===== src/rtl/icache_fill_controller.sv =====
// Page-tag owner and refill sequencer for the single-page instruction cache.
// A miss streams the whole page from the memory bus as 64-bit beats, then commits the tag.
module icache_fill_controller #(
   parameter int PAGE_BITS = 12
) (
   input  logic                  clk,
   input  logic                  reset,
   input  logic                  fetch_valid,
   input  logic [63:0]           fetch_pc,
   input  logic                  flush,
   output logic                  icache_r,
   output logic                  busy,
   output logic [63-PAGE_BITS:0] tag,
   output logic                  tag_valid,
   output logic                  fill_we,
   output logic [PAGE_BITS-1:0]  fill_addr,
   output logic [63:0]           fill_data,
   output logic                  mem_req,
   output logic [63:0]           mem_addr,
   input  logic                  mem_ack,
   input  logic [63:0]           mem_rdata,
   output logic [31:0]           miss_count
);

   localparam int BW    = PAGE_BITS - 3;
   localparam int TW    = 64 - PAGE_BITS;
   localparam int BEATS = 2 ** BW;
   localparam logic [BW-1:0] LAST_BEAT = BW'(BEATS - 1);

   typedef enum logic [1:0] {
      S_IDLE   = 2'd0,
      S_FILL   = 2'd1,
      S_COMMIT = 2'd2
   } state_t;

   state_t          r_state;
   state_t          w_state_nxt;

   logic [TW-1:0]   r_tag;
   logic            r_tag_valid;
   logic [TW-1:0]   r_fill_tag;
   logic [BW-1:0]   r_beat_idx;
   logic            r_flush_pending;
   logic            r_mem_req;
   logic [63:0]     r_mem_addr;
   logic            r_fill_we;
   logic [PAGE_BITS-1:0] r_fill_addr;
   logic [63:0]     r_fill_data;
   logic [31:0]     r_miss_count;

   logic            w_hit;
   logic            w_start;
   logic            w_beat_ack;
   logic            w_last_ack;
   logic            w_commit;
   logic [BW-1:0]   w_beat_inc;
   logic [TW-1:0]   w_pc_tag;
   logic            w_unused;

   function automatic logic [31:0] sat_inc32(input logic [31:0] v);
      return (v == 32'hFFFF_FFFF) ? v : v + 32'd1;
   endfunction

   assign w_pc_tag   = fetch_pc[63:PAGE_BITS];
   assign w_hit      = r_tag_valid && (w_pc_tag == r_tag);
   assign w_beat_inc = r_beat_idx + 1'b1;
   assign w_unused   = ^fetch_pc[PAGE_BITS-1:0];

   always_ff @(posedge clk) begin
      if (reset) begin
         r_state <= S_IDLE;
      end else begin
         r_state <= w_state_nxt;
      end
   end

   always_comb begin
      w_state_nxt = r_state;
      w_start     = 1'b0;
      w_beat_ack  = 1'b0;
      w_last_ack  = 1'b0;
      w_commit    = 1'b0;
      case (r_state)
         S_IDLE: begin
            if (fetch_valid && !w_hit && !flush) begin
               w_start     = 1'b1;
               w_state_nxt = S_FILL;
            end
         end
         S_FILL: begin
            if (mem_ack) begin
               w_beat_ack = 1'b1;
               if (r_beat_idx == LAST_BEAT) begin
                  w_last_ack  = 1'b1;
                  w_state_nxt = S_COMMIT;
               end
            end
         end
         S_COMMIT: begin
            w_commit    = 1'b1;
            w_state_nxt = S_IDLE;
         end
         default: w_state_nxt = S_IDLE;
      endcase
   end

   always_ff @(posedge clk) begin
      if (reset) begin
         r_tag           <= '0;
         r_tag_valid     <= 1'b0;
         r_fill_tag      <= '0;
         r_beat_idx      <= '0;
         r_flush_pending <= 1'b0;
         r_mem_req       <= 1'b0;
         r_mem_addr      <= '0;
         r_fill_we       <= 1'b0;
         r_fill_addr     <= '0;
         r_fill_data     <= '0;
         r_miss_count    <= '0;
      end else begin
         // Write-back of an acked beat lands on the array one cycle later
         r_fill_we <= w_beat_ack;
         if (w_beat_ack) begin
            r_fill_addr <= {r_beat_idx, 3'b000};
            r_fill_data <= mem_rdata;
         end

         if (w_start) begin
            r_fill_tag      <= w_pc_tag;
            r_beat_idx      <= '0;
            r_mem_req       <= 1'b1;
            r_mem_addr      <= {w_pc_tag, {BW{1'b0}}, 3'b000};
            r_tag_valid     <= 1'b0;
            r_flush_pending <= 1'b0;
            r_miss_count    <= sat_inc32(r_miss_count);
         end else if (w_beat_ack) begin
            if (w_last_ack) begin
               r_mem_req <= 1'b0;
            end else begin
               r_beat_idx <= w_beat_inc;
               r_mem_addr <= {r_fill_tag, w_beat_inc, 3'b000};
            end
         end

         if (flush) begin
            if (r_state == S_IDLE) begin
               r_tag_valid <= 1'b0;
            end else begin
               r_flush_pending <= 1'b1;
            end
         end

         // A flush seen anywhere during the fill leaves the new page invalid
         if (w_commit) begin
            r_tag           <= r_fill_tag;
            r_tag_valid     <= !r_flush_pending && !flush;
            r_flush_pending <= 1'b0;
         end
      end
   end

   assign icache_r   = w_hit;
   assign busy       = (r_state != S_IDLE);
   assign tag        = r_tag;
   assign tag_valid  = r_tag_valid;
   assign fill_we    = r_fill_we;
   assign fill_addr  = r_fill_addr;
   assign fill_data  = r_fill_data;
   assign mem_req    = r_mem_req;
   assign mem_addr   = r_mem_addr;
   assign miss_count = r_miss_count;

endmodule


===== config.mk =====
export PLATFORM = asap7
export DESIGN_NAME = icache_fill_controller
export DESIGN_NICKNAME = d
export VERILOG_FILES = /design/src/rtl/icache_fill_controller.sv
export SDC_FILE = /design/constraint.sdc
export NUM_CORES = 1
export LEC_CHECK = 0
export ABC_AREA = 1
export BUFFER_PORTS_ARGS = -buffer_cell BUFx2_ASAP7_75t_R
export CAP_MARGIN = 20
export CELL_PAD_IN_SITES_DETAIL_PLACEMENT = 1
export CELL_PAD_IN_SITES_GLOBAL_PLACEMENT = 1
export CORE_MARGIN = 1
export CORE_UTILIZATION = 39
export CORNER = WC
export CTS_CLUSTER_SIZE = 30
export DETAILED_ROUTE_END_ITERATION = 10
export GPL_ROUTABILITY_DRIVEN = 0
export PLACE_DENSITY = 0.76
export SKIP_CTS_REPAIR_TIMING = 1
export SLEW_MARGIN = 40
export SYNTH_ARGS = -nofsm -noshare
export SYNTH_HDL_FRONTEND = slang
export SYNTH_SLANG_ARGS = --single-unit

===== constraint.sdc =====
# times in ps, capacitances in fF
create_clock -name clk -period 500 [get_ports clk]
set_input_delay 100 -clock clk [delete_from_list [all_inputs] [get_ports clk]]
set_output_delay 100 -clock clk [all_outputs]
set_load 1 [all_outputs]

==> results of run 1 <==
-- state kept, by name, indices dropped and copies added (netlist names) --
signal and cells:
r_flush_pending 1, mem_req 1, mem_addr 61, fill_data 64, tag 52, fill_addr 9
r_fill_tag 52, miss_count 32, fill_we 1, r_state 2, tag_valid 1
-- metrics by stage --
stage / setup slack [ps] / instances / util [%] / instance area (sq um)
after floorplan: -25.2 / 1813 / - / 221
after global placement: -44.7 / 2426 / 46.6 / 260
after detailed placement: -50.1 / 2430 / 46.8 / 260
after CTS: -150 / 2462 / 48.1 / 268
after global routing: -156 / 2517 / 50.7 / 283
final: -140 / 2517 / 50.7 / 283
-- cell usage after synthesis, types with 12 or more instances --
cell / number / area share, %
NOR2x1: 96 / 3.8
BUFx2: 106 / 3.5
OA21x2: 254 / 12
NAND2x1: 236 / 9.4
NAND3x1: 42 / 3.1
AND2x2: 75 / 3.0
INVx1: 307 / 6.1
XOR2x2: 60 / 4.4
DFFHQNx1: 276 / 37
AND3x1: 19 / 0.76
OAI21x1: 57 / 3.0
AO21x1: 12 / 0.48
AOI21x1: 197 / 10
-- per-layer routing --
layer,GRT usage [%],up-vias
M3,23.2,887
M6,0,0
M4,3.51,271
M1,-,6692
M2,23.3,9518
M5,3.11,4
M7,0,-
-- logic make-up after synthesis --
family                 Yosys count
buffers and inverters          439
other                            1
XOR/XNOR                        62
flip-flops                     276
AND/OR/NAND/NOR                497
AO/OA/AOI/OAI                  533
-- power breakdown --
| group | total [mW] | switching, mW | internal (mW) |
|---|---|---|---|
| Combinational | 0.205 | 0.106 | 0.0962 |
| Sequential | 0.546 | 0.00488 | 0.541 |
| Clock | 0.430 | 0.193 | 0.237 |
| Total | 1.18 | 0.303 | 0.874 |
-- layout make-up --
cell class | instances | area share [%]
sequential | 276 | 28.5
multi-input combinational | 1093 | 41.8
inverter | 314 | 4.95
tie | 6 | 0.0929
tap | 174 | 1.80
timing repair buffer | 622 | 20.2
clock inverter | 5 | 0.160
clock buffer | 27 | 2.52
-- path summary, 6_finish.rpt --
path                                     start        endpoint  slack (ps)
worst min register to register  r_fill_tag[33]         tag[33]          99
worst min-delay path              mem_rdata[1]    fill_data[1]           8
worst max register to register         tag[12]  miss_count[12]         -57
worst max-delay path                   tag[12]        icache_r        -140
==> results.json, run 1 <==
{
  "insertion_delay_ps": 128,
  "clk_pin_slew_ps": 24,
  "synth_area_sq_um": 220,
  "cts_tree": "built",
  "path_buf_inv": 2,
  "avgSynthCellArea_sq_um": 0.122,
  "timing.critical_path.cells": "NOR2x1, BUFx2, NOR2x1, AND5x1, AND4x1, AND2x2, AND2x2, BUFx3",
  "cts.sinks": 276,
  "initial_core_util_pct": 39.5,
  "finalWirelength_microns": 6400,
  "worstMarginPinSlew_ps": 181,
  "nets": 2464,
  "slew_viol_final": 0,
  "final-setup-viol-count": 150,
  "grt_max_degree": 75,
  "final_common_cell": "BUFx2",
  "cap_violations": 0,
  "hold_class": "in2reg",
  "port_buffers": 343,
  "antenna_left": 0,
  "dr_wl_m3_microns": 3140,
  "area_delta_synth_final_pct": 28.4,
  "n_antenna_cell": 0,
  "rsz0062_at_grt": "yes",
  "wl_per_cell_microns": 2.54,
  "core_area_sq_um": 557,
  "crit_path_end_kind": "primary output",
  "yosysSeqAreaShare_pct": 36.6,
  "synth_seq_cells": 276,
  "critPathRequiredTime_ps": 400,
  "setup_ws_ps": -140,
  "root_buffer": "BUFx8",
  "synth_compound_area_share_pct": 26.6,
  "die_area_sq_um": 663,
  "cts_buffer_depth": 3,
  "ff2ff_path_depth": 15,
  "ys_types": 34,
  "p_leak_nw": 4160,
  "tns_ps": -5359,
  "num_io_pins": 362,
  "power_density_mw_per_mm2": 4180,
  "multi_input_area_sq_um": 118,
  "remaining_drc_errors": 0,
  "grtUsageTotal_pct": 11.0,
  "die_h_microns": 25.8,
  "synth-adder-area-share_pct": 0,
  "period_share_pct": 128,
  "holdPathStages": 2,
  "synth-simple-area-share_pct": 21.5,
  "critPathMaxStageDelay_ps": 109,
  "num_vias": 17400,
  "htreeDepth": 1,
  "layout_common_cells": "BUFx2, INVx1, DFFHQNx1",
  "worstSetupStartpointType": "flip-flop",
  "critical_path_depth": 8,
  "synth_comb_area_leader": "compound AO/OA/AOI/OAI gates",
  "fill_cells": 3936,
  "grt_pass1_vias": 16900,
  "hold_viol": 0,
  "die_x_microns": 25.8,
  "grt_overflow_total": 0,
  "async_flop_share_pct": 0,
  "synth_flop_cell": "DFFHQNx1",
  "drt_iter0_markers": 214,
  "drive_above_1_share_pct": 46.8,
  "num_rows": 87,
  "period_needed_ps": 640,
  "violations": "negative setup slack",
  "fmax_mhz": 1560,
  "worstPathMaxFanout": 4,
  "ys_warn_count": 1,
  "slowest_stage": "DFFHQNx1",
  "wl_m2_microns": 2370,
  "synth_xor_area_share_pct": 4.52,
  "status": "finished, violations left",
  "slew_headroom_pct": 43.3,
  "dp_hpwl_microns": 4840,
  "worst_ep_arrival_time_ps": 540,
  "cp_top_family": "simple AND/OR/NAND/NOR gates",
  "syn_inst": 1808,
  "grt_pass1_wl_microns": 9260,
  "routed-wl-m4_microns": 584,
  "cts_buffers": 18,
  "ir_drop_mv": 2.16,
  "seq_area_sq_um": 80.5,
  "routed_via_density": 6.90,
  "power_mw": 1.18,
  "crit_type": "reg2out",
  "clock_skew_ps": 13.2,
  "timing.hold.ws_ps": 7.66,
  "firstDrtPassIters": 6
}
(Power assumes the default switching activity.)
==> run 2, diff against run 1 <==
--- a/config.mk
+++ b/config.mk
@@ -7,16 +7,15 @@
 export LEC_CHECK = 0
 export ABC_AREA = 1
 export BUFFER_PORTS_ARGS = -buffer_cell BUFx2_ASAP7_75t_R
-export CAP_MARGIN = 20
 export CELL_PAD_IN_SITES_DETAIL_PLACEMENT = 1
 export CELL_PAD_IN_SITES_GLOBAL_PLACEMENT = 1
 export CORE_MARGIN = 1
-export CORE_UTILIZATION = 39
+export CORE_UTILIZATION = 43
 export CORNER = WC
 export CTS_CLUSTER_SIZE = 30
 export DETAILED_ROUTE_END_ITERATION = 10
 export GPL_ROUTABILITY_DRIVEN = 0
-export PLACE_DENSITY = 0.76
+export PLACE_DENSITY = 0.79
 export SKIP_CTS_REPAIR_TIMING = 1
 export SLEW_MARGIN = 40
 export SYNTH_ARGS = -nofsm -noshare
==> constraint.sdc (replaced) <==
# times in ps, capacitances in fF
create_clock -name clk -period 709 [get_ports clk]
set_input_delay 141.8 -clock clk [delete_from_list [all_inputs] [get_ports clk]]
set_output_delay 141.8 -clock clk [all_outputs]
set_load 1 [all_outputs]
==> results.json, run 2 (synthesis results as in run 1) <==
{
  "status": "complete, no violations",
  "grtUsageTotal_pct": 11.3,
  "die_h_microns": 24.6,
  "critPathRequiredTime_ps": 567,
  "crit_path_end_kind": "primary output",
  "dr_wl_m3_microns": 2810,
  "maxUsedRoutingLayer": "M5",
  "fmax_mhz": 1470,
  "slew_headroom_pct": 42.5,
  "antenna_left": 0,
  "slew_viol_final": 0,
  "port_buffers": 343,
  "dp.cells": 2225,
  "place_area_sq_um": 244,
  "die_x_microns": 24.6,
  "root_buffer": "BUFx8",
  "grt_pass1_vias": 15700,
  "crit_top_cell": "AND2x2",
  "timing.hold.ws_ps": 44.3,
  "wl_per_cell_microns": 2.56,
  "period_share_pct": 96.2,
  "dp_hpwl_microns": 4350,
  "die_area_sq_um": 606,
  "worst_ep_arrival_time_ps": 540,
  "critPathMaxStageDelay_ps": 118,
  "worstSetupStartpointType": "flip-flop",
  "fill_cells": 3513,
  "crit_type": "reg2out",
  "timing.critical_path.cells": "NAND2x1, OA21x2, AND5x1, AND4x1, AND2x2, AND2x2, BUFx2",
  "grt_max_degree": 77,
  "num_rows": 83,
  "worstPathMaxFanout": 5,
  "area_delta_synth_final_pct": 15.8,
  "grt_pass1_wl_microns": 8770,
  "cts.sinks": 276,
  "htreeDepth": 1,
  "grt_overflow_total": 0,
  "cp_top_family": "simple AND/OR/NAND/NOR gates",
  "drt_iter0_markers": 271,
  "routed-wl-m4_microns": 549,
  "drive_above_1_share_pct": 38.9,
  "layout_common_cells": "BUFx2, INVx1, DFFHQNx1",
  "n_antenna_cell": 0,
  "dp_slack_ps": 82.7,
  "rsz0062_at_grt": "no",
  "wl_m2_microns": 2120,
  "path_buf_inv": 1,
  "nets": 2222,
  "slowest_stage": "DFFHQNx1",
  "initial_core_util_pct": 43.5,
  "num_io_pins": 362,
  "tns_ps": 0,
  "worstMarginPinSlew_ps": 184,
  "hold_viol": 0,
  "ir_drop_mv": 1.60,
  "setup_ws_ps": 27.2,
  "num_vias": 16000,
  "largest_reg_flops": 64,
  "routed_via_density": 7.05,
  "cts_buffer_depth": 3,
  "remaining_drc_errors": 0,
  "finalWirelength_microns": 5790,
  "cts_buffers": 18,
  "core_area_sq_um": 506,
  "postLayoutCellArea_sq_um": 255,
  "final_common_cell": "BUFx2",
  "insertion_delay_ps": 131,
  "clock_skew_ps": 15.3,
  "p_leak_nw": 3530,
  "fin_util_pct": 50.4,
  "power_density_mw_per_mm2": 3180,
  "period_needed_ps": 682,
  "cap_violations": 0,
  "firstDrtPassIters": 4,
  "final-setup-viol-count": 0,
  "clk_pin_slew_ps": 26,
  "power_mw": 0.811,
  "final_cells": 2266,
  "hold_class": "in2reg",
  "cts_tree": "built"
}
-- run 2: changes by cell type in the layout (fill, tap and decap cells not counted), sizes merged --
cell	change
NAND2	-1
BUF	-240
CKINVDC	+2
INV	-4
-- run 2: routing by layer --
layer  up-vias  track usage, %
M1        6209               -
M2        8765            24.0
M3         771            23.4
M4         233            4.15
M5           0            3.76
M6           0               0
M7           -               0
-- run 2: area by class of cell --
type,count,area (sq um),area share [%]
multi-input cells,1092,116,45.4
flip-flops and latches,276,80.5,31.6
repair buffers,381,31.4,12.3
inverters,314,14.0,5.48
clock buffers,28,7.36,2.89
well taps,166,4.84,1.90
clock inverters,3,0.773,0.303
tie cells,6,0.262,0.103
-- run 2: final timing paths --
check / cells past startpoint / to / start / slack, ps
max: 7 / icache_r / tag[6] / 27
min: 2 / fill_data[50] / mem_rdata[50] / 44
max reg2reg: 10 / miss_count[15] / miss_count[0] / 99
min reg2reg: 2 / mem_req / mem_req / 99
-- run 2: power by group --
group / switching, mW / total [mW] / internal, mW
clock: 0.136 / 0.310 / 0.174
sequential: 0.00350 / 0.386 / 0.381
combinational: 0.0656 / 0.115 / 0.0471
==> run 3, diff against run 2 <==
==> constraint.sdc (replaced) <==
# times in ps, capacitances in fF
create_clock -name clk -period 637 [get_ports clk]
set_input_delay 127.4 -clock clk [delete_from_list [all_inputs] [get_ports clk]]
set_output_delay 127.4 -clock clk [all_outputs]
set_load 1 [all_outputs]
==> results.json, run 3 (synthesis results as in run 1) <==
{
  "num_vias": 16100,
  "fmax_mhz": 1550,
  "initial_core_util_pct": 43.5,
  "timing.hold.ws_ps": 31.9,
  "port_buffers": 343,
  "ff2ff_path_depth": 13,
  "grtUsagem4_pct": 3.56,
  "crit_path_end_kind": "primary output",
  "worst_ep_arrival_time_ps": 517,
  "dp_slack_ps": 27.7,
  "die_x_microns": 24.6,
  "seq_power_share_pct": 47.3,
  "tns_ps": -6.98,
  "cts_tree": "built",
  "grt_max_degree": 77,
  "insertion_delay_ps": 131,
  "num_rows": 83,
  "die_h_microns": 24.6,
  "drt_iter0_markers": 196,
  "clk_pin_slew_ps": 26,
  "htreeDepth": 1,
  "crit_top_cell": "NAND2x1",
  "dr_wl_m3_microns": 2880,
  "fill_cells": 3566,
  "num_io_pins": 362,
  "routed_via_density": 7.03,
  "p_leak_nw": 3540,
  "pwr-share-comb_pct": 14.1,
  "setup_ws_ps": -6.98,
  "grt_overflow_total": 0,
  "power_density_mw_per_mm2": 3540,
  "p_switching_mw": 0.233,
  "nets": 2246,
  "finalWirelength_microns": 5870,
  "root_buffer": "BUFx8",
  "r2r-end": "miss_count[11]",
  "cap_violations": 0,
  "worstSetupStartpointType": "flip-flop",
  "hold_class": "in2reg",
  "period_share_pct": 101,
  "ir_drop_mv": 2.07,
  "worstMarginPinSlew_ps": 198,
  "cts_buffers": 18,
  "grt_pass1_wl_microns": 8850,
  "firstDrtPassIters": 3,
  "holdPathEnd": "fill_data[1]",
  "slew_headroom_pct": 38.2,
  "regToRegStartpoint": "tag[10]",
  "timing.critical_path.cells": "NAND2x1, NAND2x1, OR3x1, OR4x1, NOR2x1, AND3x1, AND2x2, BUFx3",
  "holdCritStartpoint": "mem_rdata[1]",
  "slew_viol_final": 0,
  "power_mw": 0.908,
  "n_antenna_cell": 0,
  "fin_util_pct": 50.7,
  "holdPathStages": 2,
  "critPathMaxStageDelay_ps": 106,
  "use_m3_pct": 24.0,
  "wl_m2_microns": 2160,
  "clock_skew_ps": 14.8,
  "seq_area_sq_um": 80.5,
  "slowest_stage": "DFFHQNx1",
  "clkPwrFrac_pct": 38.6,
  "period_needed_ps": 644,
  "top_usage_layer": "M2",
  "wl_per_cell_microns": 2.56,
  "crit_type": "reg2out",
  "dp.cells": 2243,
  "largest_reg_flops": 64,
  "layout_common_cells": "BUFx2, INVx1, DFFHQNx1",
  "antenna_left": 0,
  "hold_viol": 0,
  "grtUsageTotal_pct": 11.4,
  "status": "finished, violations left",
  "remaining_drc_errors": 0,
  "drive_above_1_share_pct": 39.6,
  "final_common_cell": "BUFx2",
  "rsz0062_at_grt": "yes",
  "use_m2_pct": 24.1,
  "violations": "negative setup slack",
  "reg2reg_slack_ps": 50,
  "final_cells": 2290,
  "critPathRequiredTime_ps": 510,
  "multi_input_area_sq_um": 116,
  "cts_buffer_depth": 3,
  "postLayoutCellArea_sq_um": 256,
  "grt_pass1_vias": 16000,
  "routed-wl-m4_microns": 509,
  "final-setup-viol-count": 1,
  "worstPathMaxFanout": 4,
  "swShare_pct": 25.7,
  "die_area_sq_um": 606,
  "area_delta_synth_final_pct": 16.5,
  "dp_hpwl_microns": 4440,
  "p_int_mw": 0.671,
  "cts.sinks": 276,
  "core_area_sq_um": 506,
  "place_area_sq_um": 247
}
run 3: worst max-delay path by stage:
stage / startpoint / to / slack, ps / cells past startpoint
3_3_place_gp: fetch_pc[24] / miss_count[16] / 33 / 13
2_1_floorplan: fetch_pc[22] / r_flush_pending / 73 / 13
4_1_cts: tag[6] / icache_r / -31 / 7
6_report: tag[10] / icache_r / -7 / 8
5_1_grt: tag[10] / icache_r / -23 / 8
3_5_place_dp: fetch_pc[22] / miss_count[11] / 28 / 13
run 3: layout make-up:
| class | count | share of cell area [%] |
|---|---|---|
| timing repair buffer | 405 | 12.8 |
| tie | 6 | 0.102 |
| clock inverter | 5 | 0.358 |
| clock buffer | 26 | 2.85 |
| sequential | 276 | 31.4 |
| multi-input combinational | 1092 | 45.1 |
| inverter | 314 | 5.45 |
| tap | 166 | 1.89 |
run 3: power by group through the flow:
stage | logic [mW] | registers [mW] | clock network [mW]
after global routing | 0.135 | 0.430 | 0.365
after detailed placement | 0.128 | 0.443 | 0
after floorplan | 0.0908 | 0.442 | 0
after global placement | 0.125 | 0.443 | 0
final | 0.128 | 0.429 | 0.350
after CTS | 0.129 | 0.429 | 0.353
run 3: worst max-delay path, delay by kind of cell (launching register included):
kind          cells  cell delay [ps]
buf+inv           1               26
flops             1              106
simple gates      7              254
run 3: metal layers:
layer / part of all wire [%] / vias up
M1: - / 6257
M2: 37 / 8826
M5: 5.4 / 0
M4: 8.7 / 235
M7: 0 / -
M3: 49 / 785
M6: 0 / 0
